This run uses the ASAP7 PDK with modified .lib files. The gates' delay, capacitance and power values were changed, so the results differ from those of the original ASAP7. The other PDK files (.lef, .gds, wire RC) are unchanged.

## src/rtl/regfile_sequencer.sv

```systemverilog
// Four-phase command sequencer (IDLE/READ/EXEC/WB) driving an external register file.
// Define REGSEQ_SAT_EN to make ADD/SUB saturate instead of wrapping.
module regfile_sequencer #(
    parameter int unsigned N = 4,
    parameter int unsigned W = 8
) (
    input  logic         clk,
    input  logic         rst,
    input  logic         cmd_valid,
    output logic         cmd_ready,
    input  logic [2:0]   cmd_op,
    input  logic [N-1:0] cmd_rd,
    input  logic [N-1:0] cmd_rs1,
    input  logic [N-1:0] cmd_rs2,
    input  logic [W-1:0] cmd_imm,
    output logic         rf_we,
    output logic [N-1:0] rf_addr_rd,
    output logic [N-1:0] rf_addr_rs1,
    output logic [N-1:0] rf_addr_rs2,
    output logic [W-1:0] rf_data_in,
    input  logic [W-1:0] rf_rs1,
    input  logic [W-1:0] rf_rs2,
    output logic         done,
    output logic [W-1:0] result,
    output logic         busy,
    output logic [15:0]  op_count
);

    typedef enum logic [1:0] {
        IDLE = 2'd0,
        READ = 2'd1,
        EXEC = 2'd2,
        WB   = 2'd3
    } state_e;

    typedef enum logic [2:0] {
        OP_ADD = 3'b000,
        OP_SUB = 3'b001,
        OP_AND = 3'b010,
        OP_OR  = 3'b011,
        OP_XOR = 3'b100,
        OP_LDI = 3'b101,
        OP_MOV = 3'b110,
        OP_NOP = 3'b111
    } op_e;

    state_e       state, state_nx;
    op_e          op_q;
    logic [N-1:0] rd_q, rs1_q, rs2_q;
    logic [W-1:0] imm_q;
    logic [W-1:0] opa_q, opb_q;
    logic [W-1:0] res_q;
    logic [W-1:0] alu;
    logic [15:0]  cnt_q;

`ifdef REGSEQ_SAT_EN
    logic [W:0] sum_ext, diff_ext;
    assign sum_ext  = {1'b0, opa_q} + {1'b0, opb_q};
    assign diff_ext = {1'b0, opa_q} - {1'b0, opb_q};
`endif

    always_ff @(posedge clk) begin
        if (rst) begin
            state <= IDLE;
        end else begin
            state <= state_nx;
        end
    end

    always_comb begin
        state_nx = state;
        unique case (state)
            IDLE: if (cmd_valid) state_nx = READ;
            READ: state_nx = EXEC;
            EXEC: state_nx = WB;
            WB:   state_nx = IDLE;
            default: state_nx = IDLE;
        endcase
    end

    always_comb begin
        alu = '0;
        unique case (op_q)
`ifdef REGSEQ_SAT_EN
            OP_ADD: alu = sum_ext[W] ? '1 : sum_ext[W-1:0];
            OP_SUB: alu = diff_ext[W] ? '0 : diff_ext[W-1:0];
`else
            OP_ADD: alu = opa_q + opb_q;
            OP_SUB: alu = opa_q - opb_q;
`endif
            OP_AND: alu = opa_q & opb_q;
            OP_OR:  alu = opa_q | opb_q;
            OP_XOR: alu = opa_q ^ opb_q;
            OP_LDI: alu = imm_q;
            OP_MOV: alu = opa_q;
            OP_NOP: alu = '0;
            default: alu = '0;
        endcase
    end

    // Command fields are captured only on acceptance, so the addresses hold through IDLE.
    always_ff @(posedge clk) begin
        if (rst) begin
            op_q  <= OP_NOP;
            rd_q  <= '0;
            rs1_q <= '0;
            rs2_q <= '0;
            imm_q <= '0;
            opa_q <= '0;
            opb_q <= '0;
            res_q <= '0;
            cnt_q <= '0;
        end else begin
            if (state == IDLE && cmd_valid) begin
                op_q  <= op_e'(cmd_op);
                rd_q  <= cmd_rd;
                rs1_q <= cmd_rs1;
                rs2_q <= cmd_rs2;
                imm_q <= cmd_imm;
            end
            if (state == READ) begin
                opa_q <= rf_rs1;
                opb_q <= rf_rs2;
            end
            if (state == EXEC) begin
                res_q <= alu;
            end
            if (state == WB) begin
                cnt_q <= cnt_q + 16'd1;
            end
        end
    end

    assign cmd_ready   = (state == IDLE);
    assign busy        = (state != IDLE);
    assign done        = (state == WB);
    assign rf_we       = (state == WB) && (op_q != OP_NOP);
    assign rf_addr_rd  = rd_q;
    assign rf_addr_rs1 = rs1_q;
    assign rf_addr_rs2 = rs2_q;
    assign rf_data_in  = res_q;
    // res_q loads at the EXEC->WB edge, so result changes exactly in the WB cycle.
    assign result      = res_q;
    assign op_count    = cnt_q;

endmodule

```

## config.mk

```make
export PLATFORM = asap7
export DESIGN_NAME = regfile_sequencer
export DESIGN_NICKNAME = d
export VERILOG_FILES = /design/src/rtl/regfile_sequencer.sv
export SDC_FILE = /design/constraint.sdc
export NUM_CORES = 1
export LEC_CHECK = 0
export ABC_AREA = 1
export BUFFER_PORTS_ARGS = -buffer_cell BUFx4_ASAP7_75t_R
export CORE_MARGIN = 2.5
export CORE_UTILIZATION = 51
export CORNER = TC
export DETAILED_ROUTE_END_ITERATION = 7
export PLACE_DENSITY = 0.8
export SETUP_SLACK_MARGIN = 20.0
export SYNTH_ARGS = -nofsm -noshare
export SYNTH_HDL_FRONTEND = slang
export SYNTH_SLANG_ARGS = --single-unit
export TC_NLDM_LIB_FILES = /design/modified/asap7sc7p5t_AO_RVT_TT_nldm_211120.lib /design/modified/asap7sc7p5t_INVBUF_RVT_TT_nldm_220122.lib /design/modified/asap7sc7p5t_OA_RVT_TT_nldm_211120.lib /design/modified/asap7sc7p5t_SIMPLE_RVT_TT_nldm_211120.lib /design/modified/asap7sc7p5t_SEQ_RVT_TT_nldm_220123.lib
```

## constraint.sdc

```tcl
# times in ps, capacitances in fF
create_clock -name clk -period 280 [get_ports clk]
set_clock_uncertainty 20 [all_clocks]
set_input_delay 28 -clock clk [delete_from_list [all_inputs] [get_ports clk]]
set_output_delay 28 -clock clk [all_outputs]
set_load 0.5 [all_outputs]
```

## asap7_excerpts/config.mk

```make
# From asap7/config.mk (excerpt)
# A value set with ?= is a default, which the design's own settings replace.
export DONT_USE_CELLS          = *x1p*_ASAP7* *xp*_ASAP7*
export DONT_USE_CELLS          += SDF* ICG*
export IO_PLACER_H             ?= M4
export IO_PLACER_V             ?= M5
export PLACE_DENSITY ?= 0.60
export MIN_ROUTING_LAYER       ?= M2
export MIN_CLK_ROUTING_LAYER   ?= M4
export MAX_ROUTING_LAYER       ?= M7
```

## asap7_excerpts/tech.lef

```lef
# From asap7/lef/asap7_tech_1x_201209.lef (excerpt)
LAYER M2
  TYPE ROUTING ;
  DIRECTION HORIZONTAL ;
  WIDTH 0.018 ;
  PITCH 0.045 0.036 ;
END M2
LAYER M3
  TYPE ROUTING ;
  DIRECTION VERTICAL ;
  PITCH 0.036 ;
  WIDTH 0.018 ;
END M3
LAYER M4
  TYPE ROUTING ;
  DIRECTION HORIZONTAL ;
  PITCH 0.048 ;
  WIDTH 0.024 ;
END M4
LAYER M5
  TYPE ROUTING ;
  DIRECTION VERTICAL ;
  PITCH 0.048 ;
  WIDTH 0.024 ;
END M5
LAYER M6
  TYPE ROUTING ;
  DIRECTION HORIZONTAL ;
  PITCH 0.064 ;
  WIDTH 0.032 ;
END M6
LAYER M7
  TYPE ROUTING ;
  DIRECTION VERTICAL ;
  PITCH 0.064 ;
  WIDTH 0.032 ;
  TYPE ROUTING ;
  DIRECTION VERTICAL ;
END M7
# From asap7/lef/asap7sc7p5t_28_R_1x_220121a.lef (excerpt)
SITE asap7sc7p5t
  CLASS CORE ;
  SIZE 0.054 BY 0.270 ;
END asap7sc7p5t
```

## asap7_excerpts/setRC.tcl

```tcl
# From asap7/setRC.tcl (excerpt)
# Resistance in kohm and capacitance in fF, per um of wire. Final timing uses extracted values instead.
set_layer_rc -layer M2 -resistance 4.62311E-02 -capacitance 1.84542E-01
set_layer_rc -layer M3 -resistance 3.63251E-02 -capacitance 1.53955E-01
set_layer_rc -layer M4 -resistance 2.03083E-02 -capacitance 1.89434E-01
set_layer_rc -layer M5 -resistance 1.93005E-02 -capacitance 1.71593E-01
set_layer_rc -layer M6 -resistance 1.18619E-02 -capacitance 1.76146E-01
set_layer_rc -layer M7 -resistance 1.25311E-02 -capacitance 1.47030E-01
set_wire_rc -signal -resistance 3.23151E-02 -capacitance 1.73323E-01
set_wire_rc -clock -resistance 5.13971E-02 -capacitance 1.44549E-01
```

## asap7_excerpts/modified/cells.lib

```liberty
/* modified .lib (not the original values) */
/* Excerpt of the modified library that the flow read. It holds, for a selection of cell families,
   the type with the most total area after synthesis of run 1. Some cells of the worst setup path
   after layout of run 1 are included. Delay tables are given for some arcs of that path, cut to the
   rows and columns near its slews and loads. Of an arc's conditions, only those that set its delay
   on the path are kept. The other tables are samples, cut to their first index points. Units and
   nominal conditions, the same in each file, are given once. Everything else is left out. */
/* /design/modified/asap7sc7p5t_AO_RVT_TT_nldm_211120.lib (modified) */
library (asap7sc7p5t_AO_RVT_TT_nldm_211120) {
  delay_model : table_lookup;
  capacitive_load_unit (1,ff);
  leakage_power_unit : "1pW";
  time_unit : "1ps";
  voltage_unit : "1V";
  nom_voltage : 0.7;
  lu_table_template (delay_template_7x7_x1) {
    variable_1 : input_net_transition;
    variable_2 : total_output_net_capacitance;
  }
  cell (AO21x1_ASAP7_75t_R) {
    area : 0.08748;
    leakage_power () {
      value : 78.8665;
    }
    pin (Y) {
      direction : output;
      function : "(A1 * A2) + (B)";
      timing () {
        related_pin : "A1";
        timing_sense : positive_unate;
        timing_type : combinational;
        cell_rise (delay_template_7x7_x1) {
          index_1 ("5, 10, 20");
          index_2 ("0.72, 1.44");
          values ( \
            "17.8382, 21.3394", \
            "19.0235, 22.523", \
            "21.2007, 24.7039" \
          );
        }
      }
    }
    pin (A1) {
      direction : input;
      capacitance : 0.472621;
    }
    pin (A2) {
      direction : input;
      capacitance : 0.484517;
    }
    pin (B) {
      direction : input;
      capacitance : 0.485126;
    }
  }
}
/* /design/modified/asap7sc7p5t_INVBUF_RVT_TT_nldm_220122.lib (modified) */
library (asap7sc7p5t_INVBUF_RVT_TT_nldm_211120) {
  lu_table_template (delay_template_7x7_x1) {
    variable_1 : input_net_transition;
    variable_2 : total_output_net_capacitance;
  }
  cell (BUFx2_ASAP7_75t_R) {
    area : 0.0729;
    leakage_power () {
      value : 77.7628;
    }
    pin (Y) {
      direction : output;
      function : "A";
    }
    pin (A) {
      direction : input;
      capacitance : 0.416738;
    }
  }
  cell (BUFx3_ASAP7_75t_R) {
    area : 0.08748;
    pin (Y) {
      direction : output;
      function : "A";
      timing () {
        related_pin : "A";
        timing_sense : positive_unate;
        timing_type : combinational;
        cell_fall (delay_template_7x7_x1) {
          index_1 ("20, 40");
          index_2 ("1.44, 2.88");
          values ( \
            "16.5169, 18.1773", \
            "21.1715, 22.9182" \
          );
        }
      }
    }
    pin (A) {
      direction : input;
      capacitance : 0.49108;
    }
  }
  cell (INVx1_ASAP7_75t_R) {
    area : 0.04374;
    leakage_power () {
      value : 48.0893;
    }
    pin (Y) {
      direction : output;
      function : "!A";
      timing () {
        related_pin : "A";
        timing_sense : negative_unate;
        timing_type : combinational;
        cell_fall (delay_template_7x7_x1) {
          index_1 ("10, 20, 40");
          index_2 ("0.72, 1.44, 2.88");
          values ( \
            "5.55337, 7.31491, 10.6825", \
            "7.27639, 9.6295, 13.2492", \
            "9.55368, 12.8323, 17.6999" \
          );
        }
      }
    }
    pin (A) {
      direction : input;
      capacitance : 0.68812;
    }
  }
}
/* /design/modified/asap7sc7p5t_OA_RVT_TT_nldm_211120.lib (modified) */
library (asap7sc7p5t_OA_RVT_TT_nldm_211120) {
  lu_table_template (delay_template_7x7_x1) {
    variable_1 : input_net_transition;
    variable_2 : total_output_net_capacitance;
  }
  power_lut_template (power_template_7x7_x1) {
    variable_1 : input_transition_time;
    variable_2 : total_output_net_capacitance;
  }
  cell (OA21x2_ASAP7_75t_R) {
    area : 0.10206;
    leakage_power () {
      value : 94.2457;
    }
    pin (Y) {
      direction : output;
      function : "(A1 * B) + (A2 * B)";
      timing () {
        related_pin : "A1";
        timing_sense : positive_unate;
        timing_type : combinational;
        cell_rise (delay_template_7x7_x1) {
          index_1 ("5, 10, 20");
          index_2 ("1.44, 2.88, 5.76");
          values ( \
            "19.7728, 23.2299, 29.2303", \
            "21.1985, 24.6533, 30.6463", \
            "24.3016, 27.704, 33.7075" \
          );
        }
      }
      internal_power () {
        related_pin : "B";
        when : "(!A1 * A2)";
        rise_power (power_template_7x7_x1) {
          index_1 ("5, 10");
          index_2 ("1.44, 2.88");
          values ( \
            "0.121859, 0.127747", \
            "0.119261, 0.124972" \
          );
        }
      }
    }
    pin (A1) {
      direction : input;
      capacitance : 0.521403;
    }
    pin (A2) {
      direction : input;
      capacitance : 0.549798;
    }
    pin (B) {
      direction : input;
      capacitance : 0.538295;
    }
  }
}
/* /design/modified/asap7sc7p5t_SIMPLE_RVT_TT_nldm_211120.lib (modified) */
library (asap7sc7p5t_SIMPLE_RVT_TT_nldm_211120) {
  lu_table_template (delay_template_7x7_x1) {
    variable_1 : input_net_transition;
    variable_2 : total_output_net_capacitance;
  }
  power_lut_template (power_template_7x7_x1) {
    variable_1 : input_transition_time;
    variable_2 : total_output_net_capacitance;
  }
  cell (AND3x1_ASAP7_75t_R) {
    area : 0.08748;
    leakage_power () {
      value : 89.6764;
    }
    pin (Y) {
      direction : output;
      function : "(A * B * C)";
      timing () {
        related_pin : "A";
        timing_sense : positive_unate;
        timing_type : combinational;
        cell_rise (delay_template_7x7_x1) {
          index_1 ("5, 10");
          index_2 ("0.72, 1.44");
          values ( \
            "18.1797, 21.319", \
            "19.2552, 22.4338" \
          );
        }
      }
    }
    pin (A) {
      direction : input;
      capacitance : 0.619243;
    }
    pin (B) {
      direction : input;
      capacitance : 0.580666;
    }
    pin (C) {
      direction : input;
      capacitance : 0.579904;
    }
  }
  cell (FAx1_ASAP7_75t_R) {
    area : 0.20412;
    leakage_power () {
      value : 163.386;
    }
    pin (CON) {
      direction : output;
      function : "(!A * !B) + (!A * !CI) + (!B * !CI)";
      timing () {
        related_pin : "CI";
        timing_sense : negative_unate;
        timing_type : combinational;
        when : "(!A * B)";
        cell_rise (delay_template_7x7_x1) {
          index_1 ("5, 10");
          index_2 ("0.72, 1.44");
          values ( \
            "19.641, 25.8203", \
            "21.2766, 27.4303" \
          );
        }
      }
    }
    pin (SN) {
      direction : output;
      function : "(A * B * !CI) + (A * !B * CI) + (!A * B * CI) + (!A * !B * !CI)";
    }
    pin (A) {
      direction : input;
      capacitance : 1.66253;
    }
    pin (B) {
      direction : input;
      capacitance : 1.81701;
    }
    pin (CI) {
      direction : input;
      capacitance : 1.35996;
    }
  }
  cell (NAND2x1_ASAP7_75t_R) {
    area : 0.08748;
    leakage_power () {
      value : 74.8131;
    }
    pin (Y) {
      direction : output;
      function : "(!A) + (!B)";
    }
    pin (A) {
      direction : input;
      capacitance : 0.752539;
    }
    pin (B) {
      direction : input;
      capacitance : 0.752652;
    }
  }
  cell (NAND2x2_ASAP7_75t_R) {
    area : 0.1458;
    pin (Y) {
      direction : output;
      function : "(!A) + (!B)";
      timing () {
        related_pin : "A";
        timing_sense : negative_unate;
        timing_type : combinational;
        cell_fall (delay_template_7x7_x1) {
          index_1 ("10, 20, 40");
          index_2 ("1.44, 2.88");
          values ( \
            "5.34301, 6.64711", \
            "6.41964, 7.95092", \
            "7.97294, 9.87108" \
          );
        }
      }
    }
    pin (A) {
      direction : input;
      capacitance : 1.46076;
    }
    pin (B) {
      direction : input;
      capacitance : 1.55004;
    }
  }
  cell (NOR2x1_ASAP7_75t_R) {
    area : 0.08748;
    leakage_power () {
      value : 61.5471;
    }
    pin (Y) {
      direction : output;
      function : "(!A * !B)";
      timing () {
        related_pin : "B";
        timing_sense : negative_unate;
        timing_type : combinational;
        cell_fall (delay_template_7x7_x1) {
          index_1 ("5, 10");
          index_2 ("0.72, 1.44, 2.88, 5.76");
          values ( \
            "4.46248, 5.96034, 8.82354, 14.4461", \
            "5.43653, 6.92502, 9.86688, 15.4672" \
          );
        }
      }
      internal_power () {
        related_pin : "B";
        rise_power (power_template_7x7_x1) {
          index_1 ("5, 10, 20");
          index_2 ("0.72, 1.44");
          values ( \
            "0.250889, 0.255806", \
            "0.242935, 0.250501", \
            "0.237474, 0.241505" \
          );
        }
      }
    }
    pin (A) {
      direction : input;
      capacitance : 0.75102;
    }
    pin (B) {
      direction : input;
      capacitance : 0.762885;
    }
  }
  cell (OR3x1_ASAP7_75t_R) {
    area : 0.08748;
    leakage_power () {
      value : 111.629;
    }
    pin (Y) {
      direction : output;
      function : "(A) + (B) + (C)";
      timing () {
        related_pin : "A";
        timing_sense : positive_unate;
        timing_type : combinational;
        cell_rise (delay_template_7x7_x1) {
          index_1 ("5, 10");
          index_2 ("0.72, 1.44, 2.88");
          values ( \
            "10.3777, 12.7647, 17.3009", \
            "11.6847, 14.0672, 18.6106" \
          );
        }
      }
    }
    pin (A) {
      direction : input;
      capacitance : 0.609254;
    }
    pin (B) {
      direction : input;
      capacitance : 0.569654;
    }
    pin (C) {
      direction : input;
      capacitance : 0.569948;
    }
  }
  cell (XOR2x2_ASAP7_75t_R) {
    area : 0.16038;
    leakage_power () {
      value : 263.225;
    }
    pin (Y) {
      direction : output;
      function : "(A * !B) + (!A * B)";
      timing () {
        related_pin : "B";
        timing_sense : negative_unate;
        timing_type : combinational;
        when : "A";
        cell_rise (delay_template_7x7_x1) {
          index_1 ("5, 10, 20");
          index_2 ("1.44, 2.88");
          values ( \
            "35.1373, 39.2308", \
            "37.0169, 41.1107", \
            "40.7586, 44.8519" \
          );
        }
      }
    }
    pin (A) {
      direction : input;
      capacitance : 0.911629;
    }
    pin (B) {
      direction : input;
      capacitance : 0.962311;
    }
  }
}
/* /design/modified/asap7sc7p5t_SEQ_RVT_TT_nldm_220123.lib (modified) */
library (asap7sc7p5t_SEQ_RVT_TT_nldm_220123) {
  lu_table_template (delay_template_7x7) {
    variable_1 : input_net_transition;
    variable_2 : total_output_net_capacitance;
  }
  power_lut_template (passive_power_template_7x1) {
    variable_1 : input_transition_time;
  }
  cell (DFFHQNx1_ASAP7_75t_R) {
    area : 0.2916;
    leakage_power () {
      value : 147.032;
    }
    pin (QN) {
      direction : output;
      function : "IQN";
      timing () {
        related_pin : "CLK";
        timing_sense : non_unate;
        timing_type : rising_edge;
        cell_rise (delay_template_7x7) {
          index_1 ("10, 20, 40");
          index_2 ("0.72, 1.44, 2.88");
          values ( \
            "47.153, 51.885, 59.585", \
            "50.3135, 55.0469, 62.746", \
            "55.5523, 60.2878, 67.9924" \
          );
        }
      }
    }
    pin (CLK) {
      direction : input;
      capacitance : 0.441504;
      internal_power () {
        when : "(!D * !QN)";
        fall_power (passive_power_template_7x1) {
          index_1 ("5, 10, 20");
          values ( \
            "0.407424, 0.404988, 0.400799" \
          );
        }
      }
    }
    pin (D) {
      direction : input;
      capacitance : 0.519704;
    }
    ff (IQN,IQNN) {
      clocked_on : "CLK";
      next_state : "!D";
    }
  }
}
```

# results with the modified .lib
Word-level counts from Yosys, hierarchy flattened
Cells that the tools add are included.
{"block": "word_totals", "rom_bits": 0, "mem_count": 0, "output_inout_bits": 48, "ramBits": 0, "wordCells": 36, "in_bits": 42, "latchBits": 0, "ff_bits": 65}
{"block": "classes", "n_lt_le_gt_ge": 0, "muxes": 3, "add_sub_neg": 3, "n_reduce_logical": 5, "bitwise_logic": 3, "div": 0, "shift": 0, "n_eq_ne": 12, "mul": 0}
{"operator": "8-bit case mux with 8 select lines", "n": 1}
{"operator": "16-bit by 1-bit adder with 16-bit output (second input constant)", "n": 1}
{"operator": "3-bit == test (second input constant)", "n": 4}
{"operator": "8-bit adder", "n": 1}
{"operator": "8-bit AND", "n": 1}
{"operator": "8-bit bitwise OR", "n": 1}
{"operator": "2-bit case mux with 4 select lines", "n": 1}
{"operator": "8-bit subtractor", "n": 1}
{"operator": "8-bit XOR", "n": 1}
{"operator": "3-bit by 2-bit == test with 1-bit output (second input constant)", "n": 2}
{"operator": "2-bit == test (second input constant)", "n": 2}
{"operator": "3-bit by 1-bit == test with 1-bit output (second input constant)", "n": 1}
{"operator": "3-bit zero test", "n": 1}
{"operator": "3-bit != test (second input constant)", "n": 1}
{"operator": "2-bit by 1-bit == test with 1-bit output (second input constant)", "n": 1}
{"operator": "1-bit logical AND", "n": 2}
{"operator": "2-bit zero test", "n": 1}
{"operator": "2-bit 2-to-1 mux", "n": 1}
{"operator": "2-bit != test (second input constant)", "n": 1}
{"operator": "2-bit nonzero test", "n": 1}

Longest topological paths before layout
Gate-level depths: netlist of run 1.
{"block": "depth", "ltp_word": 2, "mapped_depth": 17, "ltp_nobuf": 16}

Least setup slack after synthesis of run 1
OpenSTA, ideal clock, no wires.
{"block": "synth_timing", "path_type": "flip-flop to flip-flop", "from": "register op_q[2]", "to": "register res_q[5] (netlist: result[5])", "stages_incl_launch_ff": 15, "arrival_ps": 268.8, "setup_time_ps": 20.0, "t_required_ps": 240.0, "setup_slack_ps": -28.8, "n_path_buf": 1, "path_cell_list": "DFFHQNx1 -> BUFx6f -> NAND2x2 -> NOR2x2 -> NOR2x1 -> XOR2x2 -> FAx1 -> FAx1 -> INVx1 -> NAND3x1 -> NAND2x2 -> NAND3x1 -> AND2x2 -> NAND2x1 -> AOI21x1"}
{"block": "synth_between", "elab_chain_len": 2, "word_cells_on_any_way": 9, "cone_classes": "eq/ne: 7; mux: 1; reduce/logical: 1"}
{"item": "from (decl)", "line": "48", "source": "op_e op_q;"}
{"item": "from (signal assigned)", "line": "115", "source": "op_q <= op_e'(cmd_op);"}
{"item": "3-bit == test (tied with other cells)", "line": "83", "source": "unique case (op_q)"}
{"item": "8-bit case mux with 8 select lines *", "line": "83"}
{"item": "to (signal assigned)", "line": "126", "source": "res_q <= alu;"}
{"item": "to (decl)", "line": "52", "source": "logic [W-1:0] res_q;"}
Mark *: on every way between the ends. The rest lies on a longest branch, timed or not.
A chain may end at the register's enable or synchronous reset.

Worst setup path in the final report of run 1
{"block": "layout_timing", "from": "register op_q[1]", "to": "register res_q[7] (netlist: result[7])"}
Same word-level chain as after synthesis.

The excerpt's cells in the synthesized netlist of run 1
{"cell_type": "DFFHQNx1", "n": 65, "total_area_um2": 18.954}
{"cell_type": "NOR2x1", "n": 60, "total_area_um2": 5.249}
{"cell_type": "OA21x2", "n": 38, "total_area_um2": 3.878}
{"cell_type": "NAND2x1", "n": 43, "total_area_um2": 3.762}
{"cell_type": "INVx1", "n": 82, "total_area_um2": 3.587}
{"cell_type": "BUFx2", "n": 46, "total_area_um2": 3.353}
{"cell_type": "AO21x1", "n": 27, "total_area_um2": 2.362}
{"cell_type": "OR3x1", "n": 19, "total_area_um2": 1.662}
{"cell_type": "AND3x1", "n": 17, "total_area_um2": 1.487}
{"cell_type": "NAND2x2", "n": 6, "total_area_um2": 0.875}
{"cell_type": "FAx1", "n": 2, "total_area_um2": 0.408}
{"cell_type": "BUFx3", "n": 2, "total_area_um2": 0.175}
{"cell_type": "XOR2x2", "n": 1, "total_area_um2": 0.160}
{"cell_type": "types not in the excerpt (18)", "n": 100, "total_area_um2": 12.889}
{"cell_type": "all cells", "n": 508, "total_area_um2": 58.801}

Slew, load and delay along the final worst setup path of run 1
Extracted parasitics: loads include the wires, and delays are computed at the effective capacitance, not at the whole load.
{"block": "layout_path_start", "path_type": "flip-flop to flip-flop", "launch_clk_at_ps": 45.1}
{"cell_type": "DFFHQNx1", "arc": "CLK->QN", "edge_in_out": "rise->rise", "wire_delay_in_ps": 0.0, "input_transition_ps": 17.2, "fanout": 2, "load_fF": 2.02, "cell_delay_ps": 57.2}
{"cell_type": "NAND2x2", "arc": "A->Y", "edge_in_out": "rise->fall", "wire_delay_in_ps": 0.1, "input_transition_ps": 29.2, "fanout": 2, "load_fF": 2.23, "cell_delay_ps": 8.0}
{"cell_type": "NOR2x2", "arc": "B->Y", "edge_in_out": "fall->rise", "wire_delay_in_ps": 0.2, "input_transition_ps": 9.6, "fanout": 2, "load_fF": 1.40, "cell_delay_ps": 5.8}
{"cell_type": "NOR2x1", "arc": "B->Y", "edge_in_out": "rise->fall", "wire_delay_in_ps": 0.1, "input_transition_ps": 8.2, "fanout": 1, "load_fF": 1.05, "cell_delay_ps": 5.7}
{"cell_type": "XOR2x2", "arc": "B->Y", "edge_in_out": "fall->rise", "wire_delay_in_ps": 0.1, "input_transition_ps": 9.4, "fanout": 1, "load_fF": 1.49, "cell_delay_ps": 36.9}
{"cell_type": "FAx1", "arc": "CI->CON", "edge_in_out": "rise->fall", "wire_delay_in_ps": 0.1, "input_transition_ps": 13.8, "fanout": 1, "load_fF": 0.58, "cell_delay_ps": 17.1}
{"cell_type": "BUFx3", "arc": "A->Y", "edge_in_out": "fall->fall", "wire_delay_in_ps": 0.0, "input_transition_ps": 27.3, "fanout": 2, "load_fF": 2.26, "cell_delay_ps": 19.1}
{"cell_type": "FAx1", "arc": "CI->CON", "edge_in_out": "fall->rise", "wire_delay_in_ps": 0.4, "input_transition_ps": 8.0, "fanout": 1, "load_fF": 0.72, "cell_delay_ps": 20.6}
{"cell_type": "INVx1", "arc": "A->Y", "edge_in_out": "rise->fall", "wire_delay_in_ps": 0.0, "input_transition_ps": 38.1, "fanout": 2, "load_fF": 1.77, "cell_delay_ps": 13.6}
{"cell_type": "NAND3x1", "arc": "B->Y", "edge_in_out": "fall->rise", "wire_delay_in_ps": 0.1, "input_transition_ps": 15.4, "fanout": 2, "load_fF": 2.11, "cell_delay_ps": 13.2}
{"cell_type": "NAND2x2", "arc": "A->Y", "edge_in_out": "rise->fall", "wire_delay_in_ps": 0.2, "input_transition_ps": 18.9, "fanout": 3, "load_fF": 2.63, "cell_delay_ps": 7.5}
{"cell_type": "NAND2x1", "arc": "B->Y", "edge_in_out": "fall->rise", "wire_delay_in_ps": 0.2, "input_transition_ps": 7.9, "fanout": 1, "load_fF": 0.79, "cell_delay_ps": 5.9}
{"cell_type": "NOR2x1", "arc": "B->Y", "edge_in_out": "rise->fall", "wire_delay_in_ps": 0.1, "input_transition_ps": 8.8, "fanout": 2, "load_fF": 1.85, "cell_delay_ps": 7.5}
{"cell_type": "NOR2x1", "arc": "B->Y", "edge_in_out": "fall->rise", "wire_delay_in_ps": 0.1, "input_transition_ps": 10.9, "fanout": 1, "load_fF": 0.84, "cell_delay_ps": 6.2}
{"cell_type": "NOR2x1", "arc": "B->Y", "edge_in_out": "rise->fall", "wire_delay_in_ps": 0.1, "input_transition_ps": 7.5, "fanout": 1, "load_fF": 1.11, "cell_delay_ps": 5.7}
{"cell_type": "NOR3x1", "arc": "A->Y", "edge_in_out": "fall->rise", "wire_delay_in_ps": 0.1, "input_transition_ps": 7.7, "fanout": 1, "load_fF": 0.80, "cell_delay_ps": 6.1}
{"cell_type": "NOR2x1", "arc": "B->Y", "edge_in_out": "rise->fall", "wire_delay_in_ps": 0.0, "input_transition_ps": 8.9, "fanout": 1, "load_fF": 1.59, "cell_delay_ps": 6.9}
{"cell_type": "NOR2x2", "arc": "B->Y", "edge_in_out": "fall->rise", "wire_delay_in_ps": 0.1, "input_transition_ps": 9.8, "fanout": 1, "load_fF": 0.60, "cell_delay_ps": 4.8}
{"block": "layout_capture", "arrival_ps": 295.1, "t_required_ps": 293.9, "setup_slack_ps": -1.3}

# results with the modified .lib
==> results.toml, run 1 <==
[outcome]
status = "finished with violations"
failed_checks = "negative setup slack"

[layout]
layout.nets = 665
layout-drive-gt1-share = 0.433
area_delta_synth_final_pct = 24.9
n_antenna_cell = 0
fin_util = 0.652
fillCellCount = 582

[global_route]
grt_pass1_wl_um = 2070
grt_pass1_vias = 4151
grt.total_usage = 0.0644
overflow = 0
grt_max_degree = 29

[clocking]
cts_tree = "done"
cts_max_level = 3
clkLatencyLatePin_ps = 45
clk_pin_slew_worst_paths_ps = 18
numCtsBuffers = 9
max-clock-path-buffers = 2
root_buffer = "BUFx4"
numClockSinks = 65

[floorplanning]
die_y_um = 15.7
fp-row-count = 39
core_area_um2 = 113
dieArea_um2 = 248
io_pins = 90
die_w_um = 15.7
initial_utilization = 0.522

[place]
port_buffers = 89
routabilityCongestion = 0.564
dp.final_hpwl_um = 1050

[yosys]
synth.most_common_cell = "INVx1"
syn-num-nets = 552
avgSynthCellArea_um2 = 0.116
syn-instance-count = 508
synth_common_cells = "82 x INVx1, 65 x DFFHQNx1, 60 x NOR2x1, 46 x BUFx2, 43 x NAND2x1"
synth_top_cell_by_area = "DFFHQNx1"
synth.area.top_cells = "DFFHQNx1 32%, NOR2x1 8.9%, OA21x2 6.6%"
netlist_area_um2 = 58.8
synth-main-ff-cell = "DFFHQNx1"
synth_top_area_share = 0.322
yosysWarnings = 1
ys_seq_elements = 65
ys_types = 31
synth-seq-area-share = 0.322
synth_async_sr_flop_share = 0

[timing]
slew_viol_final = 0
setup_viol = 1
tightestPinTransition_ps = 76.1
hold_viol_final = 0
rsz0062_at_grt = "true"
max_freq_mhz = 3560
worst_slack_ps = -1.28
layout_min_cycle_time_ps = 281
max_slew_margin = 0.762
final.period_utilization = 1.00

[worst_setup_path]
end_kind = "register"
cp_max_fo = 3
cpMostUsedCell = "NOR2x1"
crit_type = "register to register"
max_stage_delay_ps = 57
worstPathCellList = "NAND2x2 > NOR2x2 > NOR2x1 > XOR2x2 > FAx1 > BUFx3 > FAx1 > INVx1 > NAND3x1 > NAND2x2 > NAND2x1 > NOR2x1 > NOR2x1 > NOR2x1 > NOR3x1 > NOR2x1 > NOR2x2"
crit_arrival_ps = 295
required_ps = 294
crit_slowest_cell = "DFFHQNx1"
start_kind = "register"

[power_and_ir_drop]
cellPowerDensity_nw_per_um2 = 9160
total_power_uw = 672
ir_drop_mv = 3.65
p_leak_uw = 0.0458

[drt]
firstDrtPassIters = 4
wirelength_um = 1320
drt-m2-wl_um = 503
wl_per_cell_um = 1.87
wl_m3_um = 624
vias = 4447
drt_iter0_markers = 81
drt.antenna.violating_nets = 0
avgViaCountPerCell = 6.32
drc = 0
wl_m4_um = 138

[job]
maxCapViolCount = 0

[hold_path]
hp-class = "primary input to register"
## where the power goes
part	switching (uW)	internal, uW
Sequential	13.3	215
Clock	99.1	103
Combinational	122	119
## per-layer routing
layer  up-vias  global-route usage  share of wire
M3         238               0.128           0.47
M6           2                   0              0
M4          63              0.0252           0.10
M2        2322               0.138           0.38
M5           2              0.0210          0.039
M7           -                   0              0
M1        1820                   -              -
## placed cells by master (no fill, tap or decap)
master	n
AND2x2	7
AND2x4	1
AND3x1	16
AND3x2	1
AND5x1	1
AO21x1	27
AO22x1	1
AO32x1	1
AOI21x1	2
AOI22x1	3
BUFx16f	2
BUFx2	39
BUFx3	23
BUFx4	100
BUFx6f	1
DFFHQNx1	65
FAx1	2
INVx1	82
INVx2	1
INVx3	5
INVx4	1
NAND2x1	43
NAND2x2	6
NAND3x1	8
NOR2x1	60
NOR2x2	16
NOR3x1	16
OA211x2	27
OA21x2	38
OAI21x1	6
OAI22x1	2
OR2x2	2
OR3x1	19
OR4x1	1
XOR2x2	1
## repair_timing
| item | CTS | global route |
|---|---|---|
| gates resized for setup | 0 | 1 |
| endpoints found under the setup margin | 6 | 7 |
| setup buffers | 5 | 1 |
| hold buffers | 38 | 1 |
| endpoints found under the hold margin | 34 | 1 |
| pin swaps | 9 | 5 |
## worst paths after layout
check / startpoint / endpoint / slack, ps / depth (start not counted)
worst min register to register: op_count[10] / op_count[10] / 34 / 2
worst min-delay path: rst / result[1] / 4 / 4
worst max register to register: op_q[1] / result[7] / -1 / 17
worst max-delay path: op_q[1] / result[7] / -1 / 17
## critical path: cells and delay by family (launching register included)
kind          cells  cell delay (ps)
xor+xnor          1               37
simple gates     12               83
fa+ha+maj         2               38
buf+inv           2               33
flops             1               57
## flip-flops by register name, summed over array words and instances, names as in the netlist
| signal | flops |
|---|---|
| opb_q | 8 |
| op_q | 3 |
| rf_addr_rs1 | 4 |
| result | 8 |
| op_count | 16 |
| opa_q | 8 |
| rf_addr_rd | 4 |
| rf_addr_rs2 | 4 |
| imm_q | 8 |
| state | 2 |
## logic make-up after synthesis
family | share of synthesized area
compound gates | 0.192
flops | 0.322
xor+xnor | 0.00273
buf+inv | 0.129
fa+ha+maj | 0.00694
simple gates | 0.346
## through the flow
stage	TNS [ps]	setup WS [ps]	cell area, um2	cells	hold WS (ps)
2_1_floorplan	-110	-28.8	58.8	508	17.7
3_3_place_gp	-4.92	-4.77	68.0	643	29.2
3_5_place_dp	-25.6	-8.73	68.0	643	29.7
4_1_cts	-1.62	-1.62	73.2	702	0.00578
5_1_grt	-52.5	-14.0	73.4	704	2.83
6_report	-1.28	-1.28	73.4	704	3.96
## area by class of cell
class	count	area [um2]	share of cell area
multi-input combinational	307	32.3	0.439
sequential	65	19.0	0.258
timing repair buffer	151	13.9	0.190
inverter	87	3.94	0.0536
tap	78	2.27	0.0310
clock buffer	14	1.91	0.0260
clock inverter	2	0.160	0.00218
No activity file was read; power rests on OpenSTA's default activity.
==> run 2: changes to the inputs <==
- CORE_UTILIZATION: 51 -> 52
- CTS_BUF_LIST: unset -> BUFx8_ASAP7_75t_R
- PLACE_DENSITY: 0.8 -> 0.81
# results with the modified .lib
==> run 2 against run 1 <==
Compared with the run above: the run still ends with negative setup slack unresolved; worst setup slack worse by 0.65 ps; clock-buffer cell count is 5 lower; register-to-register slack hardly changed; sequential share of layout area is 0.60 points higher; wire length is 2.2% lower; non-clock buffer count is 22 lower.
==> results.toml, run 2 (synthesis gave the netlist of run 1 again) <==
[power_and_ir_drop]
p_leak_uw = 0.0450
p_comb_frac = 0.353
p_switching_uw = 242
cellPowerDensity_nw_per_um2 = 9300
ir_drop_mv = 3.82
total_power_uw = 667
p_int_uw = 425
seqPwrFrac = 0.345
switching_share = 0.363
p_clk_frac = 0.302

[place]
port_buffers = 89
place_area_um2 = 67.9
routabilityCongestion = 0.564
dp.final_hpwl_um = 1050

[worst_setup_path]
crit_arrival_ps = 289
start_kind = "register"
end_kind = "register"
cp_max_fo = 3
crit_type = "register to register"
required_ps = 287

[global_route]
grt_pass1_vias = 4142
overflow = 0
grt_pass1_wl_um = 2050
grt_max_degree = 28
grt.total_usage = 0.0642

[timing]
hold_viol_final = 0
rsz0062_at_grt = "true"
setup_viol = 1
final.setup.tns_ps = -1.93
worst_slack_ps = -1.93
max_freq_mhz = 3550
slew_viol_final = 0
layout_min_cycle_time_ps = 282
max_slew_margin = 0.750
tightestPinTransition_ps = 80.1
final.period_utilization = 1.01

[layout]
fin_util = 0.661
n_antenna_cell = 0
area_delta_synth_final_pct = 22.0
layout.nets = 643
layout-drive-gt1-share = 0.411
stdcell_area_um2 = 71.7
largest_reg_flops = 16
final_common_cell = "BUFx4"
layout_common_cells = "89 x BUFx4, 83 x INVx1, 65 x DFFHQNx1"

[clocking]
root_buffer = "BUFx8"
cts_tree = "done"
cts_max_level = 3
numCtsBuffers = 9
numClockSinks = 65
clkLatencyLatePin_ps = 38
max-clock-path-buffers = 2
clk_pin_slew_worst_paths_ps = 12

[floorplanning]
dieArea_um2 = 244
die_w_um = 15.6
io_pins = 90
initial_utilization = 0.541
die_y_um = 15.6
core_area_um2 = 109
fp-row-count = 38

[drt]
drt_iter0_markers = 105
drt.antenna.violating_nets = 0
drc = 0
vias = 4313
firstDrtPassIters = 4
wl_per_cell_um = 1.90
wirelength_um = 1290
avgViaCountPerCell = 6.34

[outcome]
failed_checks = "negative setup slack"
status = "finished with violations"

[job]
maxCapViolCount = 0

[hold_path]
hp-class = "primary input to register"
## run 2: layout make-up
cell class              instances  area [um2]
inverters                      87        3.94
clock buffers                   9        1.57
multi-input cells             307        32.3
fillers                       573        36.8
well taps                      76        2.22
repair buffers                129        12.3
flip-flops and latches         65        19.0
clock inverters                 7       0.510
## run 2: worst paths after layout
path / slack [ps] / end / start / cells after the start
hold / removal: 2 / imm_q[1] / cmd_imm[1] / 2
setup reg to reg: -2 / result[7] / op_q[2] / 17
hold reg to reg: 34 / op_count[10] / op_count[10] / 2
setup / recovery: -2 / result[7] / op_q[2] / 17
## run 2: critical path: stages (launching register included)
cell and delay, ps:
DFFHQNx1 57, NAND2x2 9, NOR2x2 6, NOR2x1 6, XOR2x2 37, FAx1 17
BUFx3 19, FAx1 22, INVx1 13, NAND3x1 13, NAND2x2 7, NAND2x1 6
NOR2x1 8, NOR2x1 6, NOR2x1 6, NOR3x1 6, NOR2x1 7, NOR2x2 5
## run 2: what timing repair did
action | CTS | global route
endpoints found under the hold margin | 17 | 1
cloned | 0 | 0
pin swaps | 11 | 4
setup endpoints to repair | 6 | 7
hold buffers | 18 | 1
resized for setup | 0 | 1
setup buffers | 3 | 1
## run 2: stage by stage
stage,setup WS (ps),hold slack (ps),cells
2_1_floorplan,-28.8,17.7,508
3_3_place_gp,-3.99,29.4,641
3_5_place_dp,-9.68,30.2,641
4_1_cts,-2.51,1.31,678
5_1_grt,-15.7,0.0370,680
6_report,-1.93,2.37,680
## run 2: per-layer routing
layer | wire length [um] | GRT usage
M2 | 459 | 0.136
M3 | 594 | 0.123
M4 | 156 | 0.0272
M5 | 80 | 0.0286
M6 | 0 | 0
M7 | 0 | 0
## run 2: power groups by stage
stage | clock network, uW | registers [uW] | logic, uW
2_1_floorplan | 0 | 232 | 186
3_3_place_gp | 0 | 235 | 224
3_5_place_dp | 0 | 235 | 228
4_1_cts | 203 | 230 | 235
5_1_grt | 214 | 231 | 249
6_report | 202 | 230 | 235
